--- src/rtl/seg_serial_tx_if.sv ---
// seg_serial_tx_if: frame request handshake between the segment-pattern mux and the serial transmitter
//   p_data/start : requester -> transmitter
//   busy/done    : transmitter -> requester
interface seg_serial_tx_if #(parameter int DATA_W = 64);
  logic [DATA_W-1:0] p_data;
  logic              start;
  logic              busy;
  logic              done;
  modport master (output p_data, start, input busy, done);
  modport slave  (input p_data, start, output busy, done);
endinterface

--- src/rtl/seg_serial_tx.sv ---
// seg_serial_tx: parallel-to-serial transmitter feeding the external 7-segment shift-register chain
//   clk, rst (async, active-low) ; bus: p_data/start in, busy/done out
//   s_clk/sout : serial clock and data, chain samples on s_clk rising
//   s_clrn     : active-low chain clear ; en : display enable, low while loading
module seg_serial_tx #(
  parameter int DATA_W    = 64,
  parameter int CLK_DIV   = 2,
  parameter int MSB_FIRST = 1
) (
  input  logic             clk,
  input  logic             rst,
  seg_serial_tx_if.slave   bus,
  output logic             s_clk,
  output logic             s_clrn,
  output logic             sout,
  output logic             en
);
  localparam int DIV_W = CLK_DIV > 1 ? $clog2(CLK_DIV) : 1;
  localparam int BIT_W = $clog2(DATA_W);
  typedef enum logic [1:0] {IDLE, CLEAR, SHIFT, LATCH} state_t;
  state_t            state_q, state_d;
  logic [DIV_W-1:0]  div_q, div_d;
  logic [BIT_W-1:0]  bit_q, bit_d;
  logic [DATA_W-1:0] sr_q, sr_d, sr_nxt;
  logic              phase_q, phase_d;
  logic              s_clk_q, s_clk_d, s_clrn_q, s_clrn_d, sout_q, sout_d;
  logic              en_q, en_d, busy_q, busy_d, done_q, done_d;
  logic              tick, cur_bit, nxt_bit;
  assign tick    = div_q == DIV_W'(CLK_DIV - 1);
  assign sr_nxt  = MSB_FIRST != 0 ? {sr_q[DATA_W-2:0], 1'b0} : {1'b0, sr_q[DATA_W-1:1]};
  assign cur_bit = MSB_FIRST != 0 ? sr_q[DATA_W-1] : sr_q[0];
  assign nxt_bit = MSB_FIRST != 0 ? sr_nxt[DATA_W-1] : sr_nxt[0];
  always_comb begin
    state_d  = state_q;
    div_d    = tick ? '0 : DIV_W'(div_q + 1'b1);
    bit_d    = bit_q;
    sr_d     = sr_q;
    phase_d  = phase_q;
    s_clk_d  = s_clk_q;
    s_clrn_d = s_clrn_q;
    sout_d   = sout_q;
    en_d     = en_q;
    busy_d   = busy_q;
    done_d   = 1'b0;
    case (state_q)
      IDLE: begin
        div_d = '0;
        if (bus.start) begin
          state_d  = CLEAR;
          sr_d     = bus.p_data;
          busy_d   = 1'b1;
          s_clrn_d = 1'b0;
          en_d     = 1'b0;
        end
      end
      CLEAR: if (tick) begin
        state_d  = SHIFT;
        bit_d    = '0;
        phase_d  = 1'b0;
        s_clrn_d = 1'b1;
        sout_d   = cur_bit;
      end
      SHIFT: if (tick) begin
        if (!phase_q) begin
          phase_d = 1'b1;
          s_clk_d = 1'b1;
        end else if (bit_q == BIT_W'(DATA_W - 1)) begin
          state_d = LATCH;
          s_clk_d = 1'b0;
          sout_d  = 1'b0;
          en_d    = 1'b1;
        end else begin
          bit_d   = BIT_W'(bit_q + 1'b1);
          sr_d    = sr_nxt;
          sout_d  = nxt_bit;
          s_clk_d = 1'b0;
          phase_d = 1'b0;
        end
      end
      default: if (tick) begin
        state_d = IDLE;
        busy_d  = 1'b0;
        done_d  = 1'b1;
      end
    endcase
  end
  always_ff @(posedge clk or negedge rst)
    if (!rst) begin
      state_q  <= IDLE;
      div_q    <= '0;
      bit_q    <= '0;
      sr_q     <= '0;
      phase_q  <= 1'b0;
      s_clk_q  <= 1'b0;
      s_clrn_q <= 1'b1;
      sout_q   <= 1'b0;
      en_q     <= 1'b0;
      busy_q   <= 1'b0;
      done_q   <= 1'b0;
    end else begin
      state_q  <= state_d;
      div_q    <= div_d;
      bit_q    <= bit_d;
      sr_q     <= sr_d;
      phase_q  <= phase_d;
      s_clk_q  <= s_clk_d;
      s_clrn_q <= s_clrn_d;
      sout_q   <= sout_d;
      en_q     <= en_d;
      busy_q   <= busy_d;
      done_q   <= done_d;
    end
  assign s_clk    = s_clk_q;
  assign s_clrn   = s_clrn_q;
  assign sout     = sout_q;
  assign en       = en_q;
  assign bus.busy = busy_q;
  assign bus.done = done_q;
endmodule
--- src/flat_wrapper.sv ---
// flat-port wrapper written by rule: the top's interface ports become plain ports
module seg_serial_tx_flat 
#(
  parameter int DATA_W    = 64,
  parameter int CLK_DIV   = 2,
  parameter int MSB_FIRST = 1
)
  (clk, rst, s_clk, s_clrn, sout, en, bus_p_data, bus_start, bus_busy, bus_done);
  seg_serial_tx_if #(.DATA_W(DATA_W)) bus_i ();
  input  logic clk;
  input  logic rst;
  output logic s_clk;
  output logic s_clrn;
  output logic sout;
  output logic en;
  input wire logic [$bits(bus_i.p_data)-1:0] bus_p_data;
  input wire logic [$bits(bus_i.start)-1:0] bus_start;
  output wire logic [$bits(bus_i.busy)-1:0] bus_busy;
  output wire logic [$bits(bus_i.done)-1:0] bus_done;
  assign bus_i.p_data = bus_p_data;
  assign bus_i.start = bus_start;
  assign bus_busy = bus_i.busy;
  assign bus_done = bus_i.done;
  seg_serial_tx #(.DATA_W(DATA_W), .CLK_DIV(CLK_DIV), .MSB_FIRST(MSB_FIRST)) u_core (.clk(clk), .rst(rst), .bus(bus_i), .s_clk(s_clk), .s_clrn(s_clrn), .sout(sout), .en(en));
endmodule
--- config.mk ---
export PLATFORM = asap7
export DESIGN_NAME = seg_serial_tx_flat
export DESIGN_NICKNAME = d
export VERILOG_FILES = /design/src/rtl/seg_serial_tx_if.sv /design/src/rtl/seg_serial_tx.sv /design/src/flat_wrapper.sv
export SDC_FILE = /design/constraint.sdc
export NUM_CORES = 1
export LEC_CHECK = 0
export BUFFER_PORTS_ARGS = -buffer_cell BUFx2_ASAP7_75t_R
export CELL_PAD_IN_SITES_DETAIL_PLACEMENT = 0
export CELL_PAD_IN_SITES_GLOBAL_PLACEMENT = 1
export CORE_ASPECT_RATIO = 0.5
export CORE_MARGIN = 1.5
export CORE_UTILIZATION = 47
export CORNER = BC
export CTS_BUF_LIST = BUFx8_ASAP7_75t_R BUFx16f_ASAP7_75t_R
export CTS_CLUSTER_DIAMETER = 8
export CTS_CLUSTER_SIZE = 16
export DETAILED_ROUTE_END_ITERATION = 16
export PLACE_DENSITY_LB_ADDON = 0.1
export REMOVE_ABC_BUFFERS = 1
export SKIP_LAST_GASP = 1
export SLEW_MARGIN = 20
export SYNTH_ARGS = -nofsm -noshare
export SYNTH_HDL_FRONTEND = slang
export SYNTH_SLANG_ARGS = --single-unit
export TNS_END_PERCENT = 5
--- constraint.sdc ---
# times in ps, capacitances in fF
create_clock -name clk -period 213 [get_ports clk]
set_input_delay 42.6 -clock clk [delete_from_list [all_inputs] [get_ports clk]]
set_output_delay 42.6 -clock clk [all_outputs]
set_load 3 [all_outputs]
==> results of run 1 <==
## cell type report
type	instances	area, sq um
fill	711	52.66
sequential	80	30.33
multi-input combinational	191	25.14
timing repair buffer	106	8.748
tie	80	3.499
inverter	76	3.324
clock buffer	11	1.925
tap	58	1.691
clock inverter	5	0.3791
## worst max-delay path by stage
stage / from / to / slack [ps] / depth (start not counted)
final: u_core.bit_q[5] / u_core.sr_q[34] / 7 / 5
after global routing: u_core.bit_q[5] / u_core.sr_q[30] / 0.8 / 5
after CTS: u_core.bit_q[5] / u_core.sr_q[50] / 6 / 5
after detailed placement: u_core.bit_q[5] / u_core.sr_q[27] / 10 / 5
after global placement: u_core.bit_q[5] / u_core.sr_q[29] / 12 / 5
after floorplan: u_core.state_q[1] / u_core.sr_q[10] / -188 / 4
## cells in the final DEF (no fill, tap or decap), types with 2 or more instances in the layout
cell / Yosys / final
AND2x2: 2 / 2
BUFx6f: 0 / 9
INVx1: 76 / 77
NAND2x1: 6 / 5
BUFx2: 15 / 72
DFFASRHQNx1: 80 / 80
INVx4: 0 / 3
AOI21x1: 3 / 3
OR3x1: 5 / 5
OAI22x1: 63 / 63
BUFx8: 1 / 11
AND3x1: 5 / 5
AND5x1: 2 / 2
OAI21x1: 2 / 2
OR4x1: 2 / 2
OR2x2: 2 / 2
AOI22x1: 66 / 66
OA21x2: 5 / 5
AO21x1: 9 / 8
NOR2x1: 9 / 9
TIEHIx1: 1 / 80
OA211x2: 3 / 3
BUFx3: 8 / 25
## power by group through the flow
stage | sequential, mW | clock [mW] | combinational, mW
final | 0.448 | 0.454 | 0.0602
after global routing | 0.448 | 0.478 | 0.0643
after CTS | 0.449 | 0.463 | 0.0603
after detailed placement | 0.459 | 0 | 0.0601
after global placement | 0.459 | 0 | 0.0603
after floorplan | 0.460 | 0 | 0.0129
## kinds of logic (layout without fill, tap and decap cells)
group,after synthesis,after routing
AOI/OAI and AO/OA,155,155
buffers and inverters,108,198
DFF,80,80
and+or+nand+nor,35,35
other,1,80
xor gates and xnor gates,1,1
## routing by layer
layer  up-vias  global-route usage, %  wire [um]
M1        1597                      -          -
M2        2434                  17.13        489
M3         230                  12.79        564
M4          56                  2.683        106
M5           0                  2.391         58
M6           0                      0          0
M7           -                      0          0
## Yosys cell counts, types with 2 or more instances
master       count
AO21x1           9
AOI21x1          3
OAI21x1          2
AND5x1           2
OR3x1            5
BUFx3            8
NOR2x1           9
OR2x2            2
BUFx12f          7
OAI22x1         63
OA211x2          3
OR4x1            2
DFFASRHQNx1     80
AND3x1           5
INVx1           76
OA21x2           5
NAND2x1          6
BUFx2           15
AND2x2           2
AOI22x1         66
## worst max-delay path, delay by kind of cell (launching register included)
family	cells	cell delay (ps)
AOI/OAI and AO/OA	2	56
DFF	1	43
buffers and inverters	1	32
and+or+nand+nor	2	55
## per-stage QoR
step           power [mW]  instances  cell area (sq um)  TNS, ps  setup slack, ps
5_1_grt            0.9905        607              75.03        0           0.8107
3_3_place_gp       0.5198        591              72.73        0            12.24
6_report           0.9623        607              75.03        0            6.780
4_1_cts            0.9719        607              75.03        0            6.125
2_1_floorplan      0.4725        427              62.21   -12275           -188.2
3_5_place_dp       0.5196        591              72.73        0            9.772
==> impl_metrics.toml, run 1 <==
[clock_network]
cts_buffers = 9
root_buffer = "BUFx8"
h-tree-depth = 3
cts_buffer_depth = 2
clk_latency_ps = 41
postCtsSetupBuffers = 0
path_clk_slew_ps = 13
cts_sinks = 80
cts_hold_buf = 0
ctsResizeCount = 0
cts_tree = "done"

[critical_path]
worstPathMaxFanout = 12
reg2reg_from = "u_core.bit_q[5]"
cpPeakStageDelay_ps = 43
r2r_cells = 5
critical_path.cell_chain = "OR4x1 -> OR2x2 -> OA211x2 -> BUFx3 -> OAI22x1"
startpoint_type = "register"
rr_endpoint = "u_core.sr_q[34]"
cp.arrival_ps = 232
required_ps = 239
worstSetupPathType = "reg -> reg"
rrSetupSlack_ps = 7
crit_path_end_kind = "register"
worst_path_max_delay_cell = "OA211x2"

[logic_synthesis]
synth_compound_area_share_pct = 34.61
ys_warn_count = 1
seq_area_frac_synth_pct = 48.38
syn_inst = 380
synthFlopType = "DFFASRHQNx1"
yosys_register_bits = 80
synthXorXnorAreaFrac_pct = 0.2559
synth_cell_types = 30
synth.area.top_cells = "DFFASRHQNx1, AOI22x1, OAI22x1"
synth-simple-area-share_pct = 5.117
syn_area_sq_um = 62.68
synth_top_area_share_pct = 48.38
synth-async-reset-ratio_pct = 100.0
synth_comb_area_leader = "compound AO/OA/AOI/OAI gates"
syn_avg_cell_area_sq_um = 0.1649
yosysTopAreaCell = "DFFASRHQNx1"
synth_fa_ha_area_share_pct = 0

[placement]
gp_congestion = 0.5303
hpwl_um = 891.4
io_buffers = 72

[power_and_ir_drop]
power.internal_mw = 0.7157
p_comb_share_pct = 6.3
clock_power_share_pct = 47.1
p_seq_share_pct = 46.6
p_leak_nw = 49.70
p_per_area_mw_per_mm2 = 12830
power.switching_mw = 0.2465
ir_worst_vdd_mv = 4.480
switching_share_pct = 25.62

[global_route]
grt_pass1_wl_um = 2010
track_usage_pct = 7.120
grt_overflow = 0
grt_pass1_vias = 3936
grt_max_degree = 36

[detailed_routing]
postRouteWirelength_um = 1218
vias = 4317
ant_nets = 0
drt_iter0_drc = 95
drc = 0
dr.pass1.iters = 4
viasPerCell = 7.112
wire_per_inst_um = 2.007

[hold_path]
hp-class = "in -> async"

[sta]
min_period_over_period_pct = 96.82
skew_ps = 3.425
timing.fmax_ghz = 4.849
drv_slew = 0
relSlewSlack_pct = 77.46
rsz0062_at_grt = "false"
tightestPinTransition_ps = 72.12
period_minus_slack_ps = 206.2
hold_viol = 0
setup_viol_count_final = 0
hold_ws_ps = 10.70

[cells_and_area]
largest_reg_flops = 64
syn2layout_area_growth_pct = 19.70
drive_gt1_share_pct = 25.68
reg.largest.list = "u_core.sr_q (64), u_core.bit_q (6), u_core.state_q (2)"
utilization_pct = 58.76
nets = 611
registers.top_by_ff_count = "u_core.sr_q"
diodes = 0

[floorplanning]
io_pins = 73
chipHeight_um = 11.17
start_util_pct = 49.09
die_x_um = 19.33
rows = 29
core_area_sq_um = 127.7
dieArea_sq_um = 215.9

[run]
cap_viol_max_count = 0

[outcome]
status = "completed"
(Power assumes the default switching activity.)
==> run 2, diff against run 1 <==
Clock period 213 ps to 190 ps, I/O delays scaled along.
==> run 2 against run 1 <==
Effect of this change: sequential cell count did not move; worst hold slack lost 5.2 ps; largest power group is now sequential cells; largest cell class unchanged; sequential power increased by 12%.
==> impl_metrics.toml, run 2 (same netlist as run 1, synthesis figures left out) <==
[outcome]
status = "completed"

[clock_network]
root_buffer = "BUFx8"
cts_buffer_depth = 2
h-tree-depth = 3
cts_tree = "done"
clk_latency_ps = 41
cts_sinks = 80
cts_buffers = 9
path_clk_slew_ps = 13

[sta]
tightestPinTransition_ps = 79.57
final.setup.worst_slack_ps = 2.638
min_period_over_period_pct = 98.61
fin_tns_setup_ps = 0
period_minus_slack_ps = 187.4
setup_viol_count_final = 0
rsz0062_at_grt = "true"
hold_ws_ps = 5.519
timing.fmax_ghz = 5.337
relSlewSlack_pct = 75.13
drv_slew = 0
hold_viol = 0
skew_ps = 3.023

[detailed_routing]
wire_per_inst_um = 2.044
m2_length_um = 526
top_layer = "M5"
drt_iter0_drc = 59
postRouteWirelength_um = 1263
vias = 4384
wl_m4_um = 115
ant_nets = 0
dr.pass1.iters = 3
drc = 0
viasPerCell = 7.094
dr_wl_m3_um = 562

[critical_path]
cp.arrival_ps = 213
required_ps = 216
crit_path_end_kind = "register"
worstPathMaxFanout = 11
startpoint_type = "register"
worstSetupPathType = "reg -> reg"

[floorplanning]
rows = 29
start_util_pct = 49.09
die_x_um = 19.33
core_area_sq_um = 127.7
io_pins = 73
dieArea_sq_um = 215.9
chipHeight_um = 11.17

[global_route]
grt_pass1_vias = 4152
grt_pass1_wl_um = 2037
track_usage_pct = 7.224
grt_overflow = 0
grt_max_degree = 32

[cells_and_area]
reg.largest.list = "u_core.sr_q (64), u_core.bit_q (6), u_core.state_q (2)"
seq_area_sq_um = 30.33
nFillCells = 724
largest_reg_flops = 64
final_cell_mix = "DFFASRHQNx1, TIEHIx1, INVx1"
diodes = 0
registers.top_by_ff_count = "u_core.sr_q"
multi_input_area_sq_um = 25.25
nets = 624
drive_gt1_share_pct = 27.14
syn2layout_area_growth_pct = 21.66

[power_and_ir_drop]
ir_worst_vdd_mv = 4.617
p_leak_nw = 52.06
power_mw = 1.021
p_per_area_mw_per_mm2 = 13390

[placement]
preCtsSetupSlack_ps = 0.8128
hpwl_um = 908.7
io_buffers = 72
gp_congestion = 0.5290

[hold_path]
hp-class = "in -> async"

[run]
cap_viol_max_count = 0
run 2: cell count changes in the layout (fill, tap and decap cells not counted), sizes merged:
cell / before / now
BUF: 117 / 127
OA211: 3 / 4
run 2: final timing paths:
check                                  end            start  slack, ps  cells after the start
setup / recovery           u_core.sr_q[49]  u_core.bit_q[5]          3                      5
hold / removal             u_core.bus.busy              rst          6                      1
setup reg to reg           u_core.sr_q[49]  u_core.bit_q[5]          3                      5
hold reg to reg            u_core.sr_q[11]  u_core.sr_q[11]         39                      1
max in group asynchronous  u_core.sr_q[51]              rst        122                      2
min in group clk           u_core.sr_q[20]   bus_p_data[20]          9                      3
run 2: final cells by class:
cell class,instances,area share (%)
multi-input combinational,192,33.12
clock buffer,9,2.065
inverter,76,4.359
tie,80,4.589
tap,58,2.218
clock inverter,5,0.4207
sequential,80,39.77
timing repair buffer,118,13.46
run 2: timing repair:
action,CTS,global route
gates cloned,0,2
endpoints found under the setup margin,1,61
setup buffers,1,1
hold buffers,0,0
resized for setup,0,2
run 2: critical path, cell delays in order, from the launching register on:
cell and delay [ps]:
DFFASRHQNx1 43, OR4x1 33, OR2x2 23, OA211x2 33
BUFx6f 23, OAI22x1 12
run 2: where the power goes:
group	internal [mW]	switching, mW	leakage (nW)
logic	0.0254	0.0422	40.5
clock network	0.225	0.225	1.57
registers	0.503	0	9.98
run 2: per-layer routing:
layer | up-vias | track usage, %
M1 | 1624 | -
M2 | 2463 | 17.71
M3 | 243 | 12.78
M4 | 54 | 2.755
M5 | 0 | 2.315
M6 | 0 | 0
M7 | - | 0
run 2: stage by stage:
stage / std cells / area, sq um / utilization (%)
after floorplan: 427 / 62.21 / -
after global placement: 600 / 73.86 / 57.84
after detailed placement: 600 / 73.86 / 57.84
after CTS: 615 / 75.85 / 59.40
after global routing: 618 / 76.25 / 59.72
final: 618 / 76.25 / 59.72
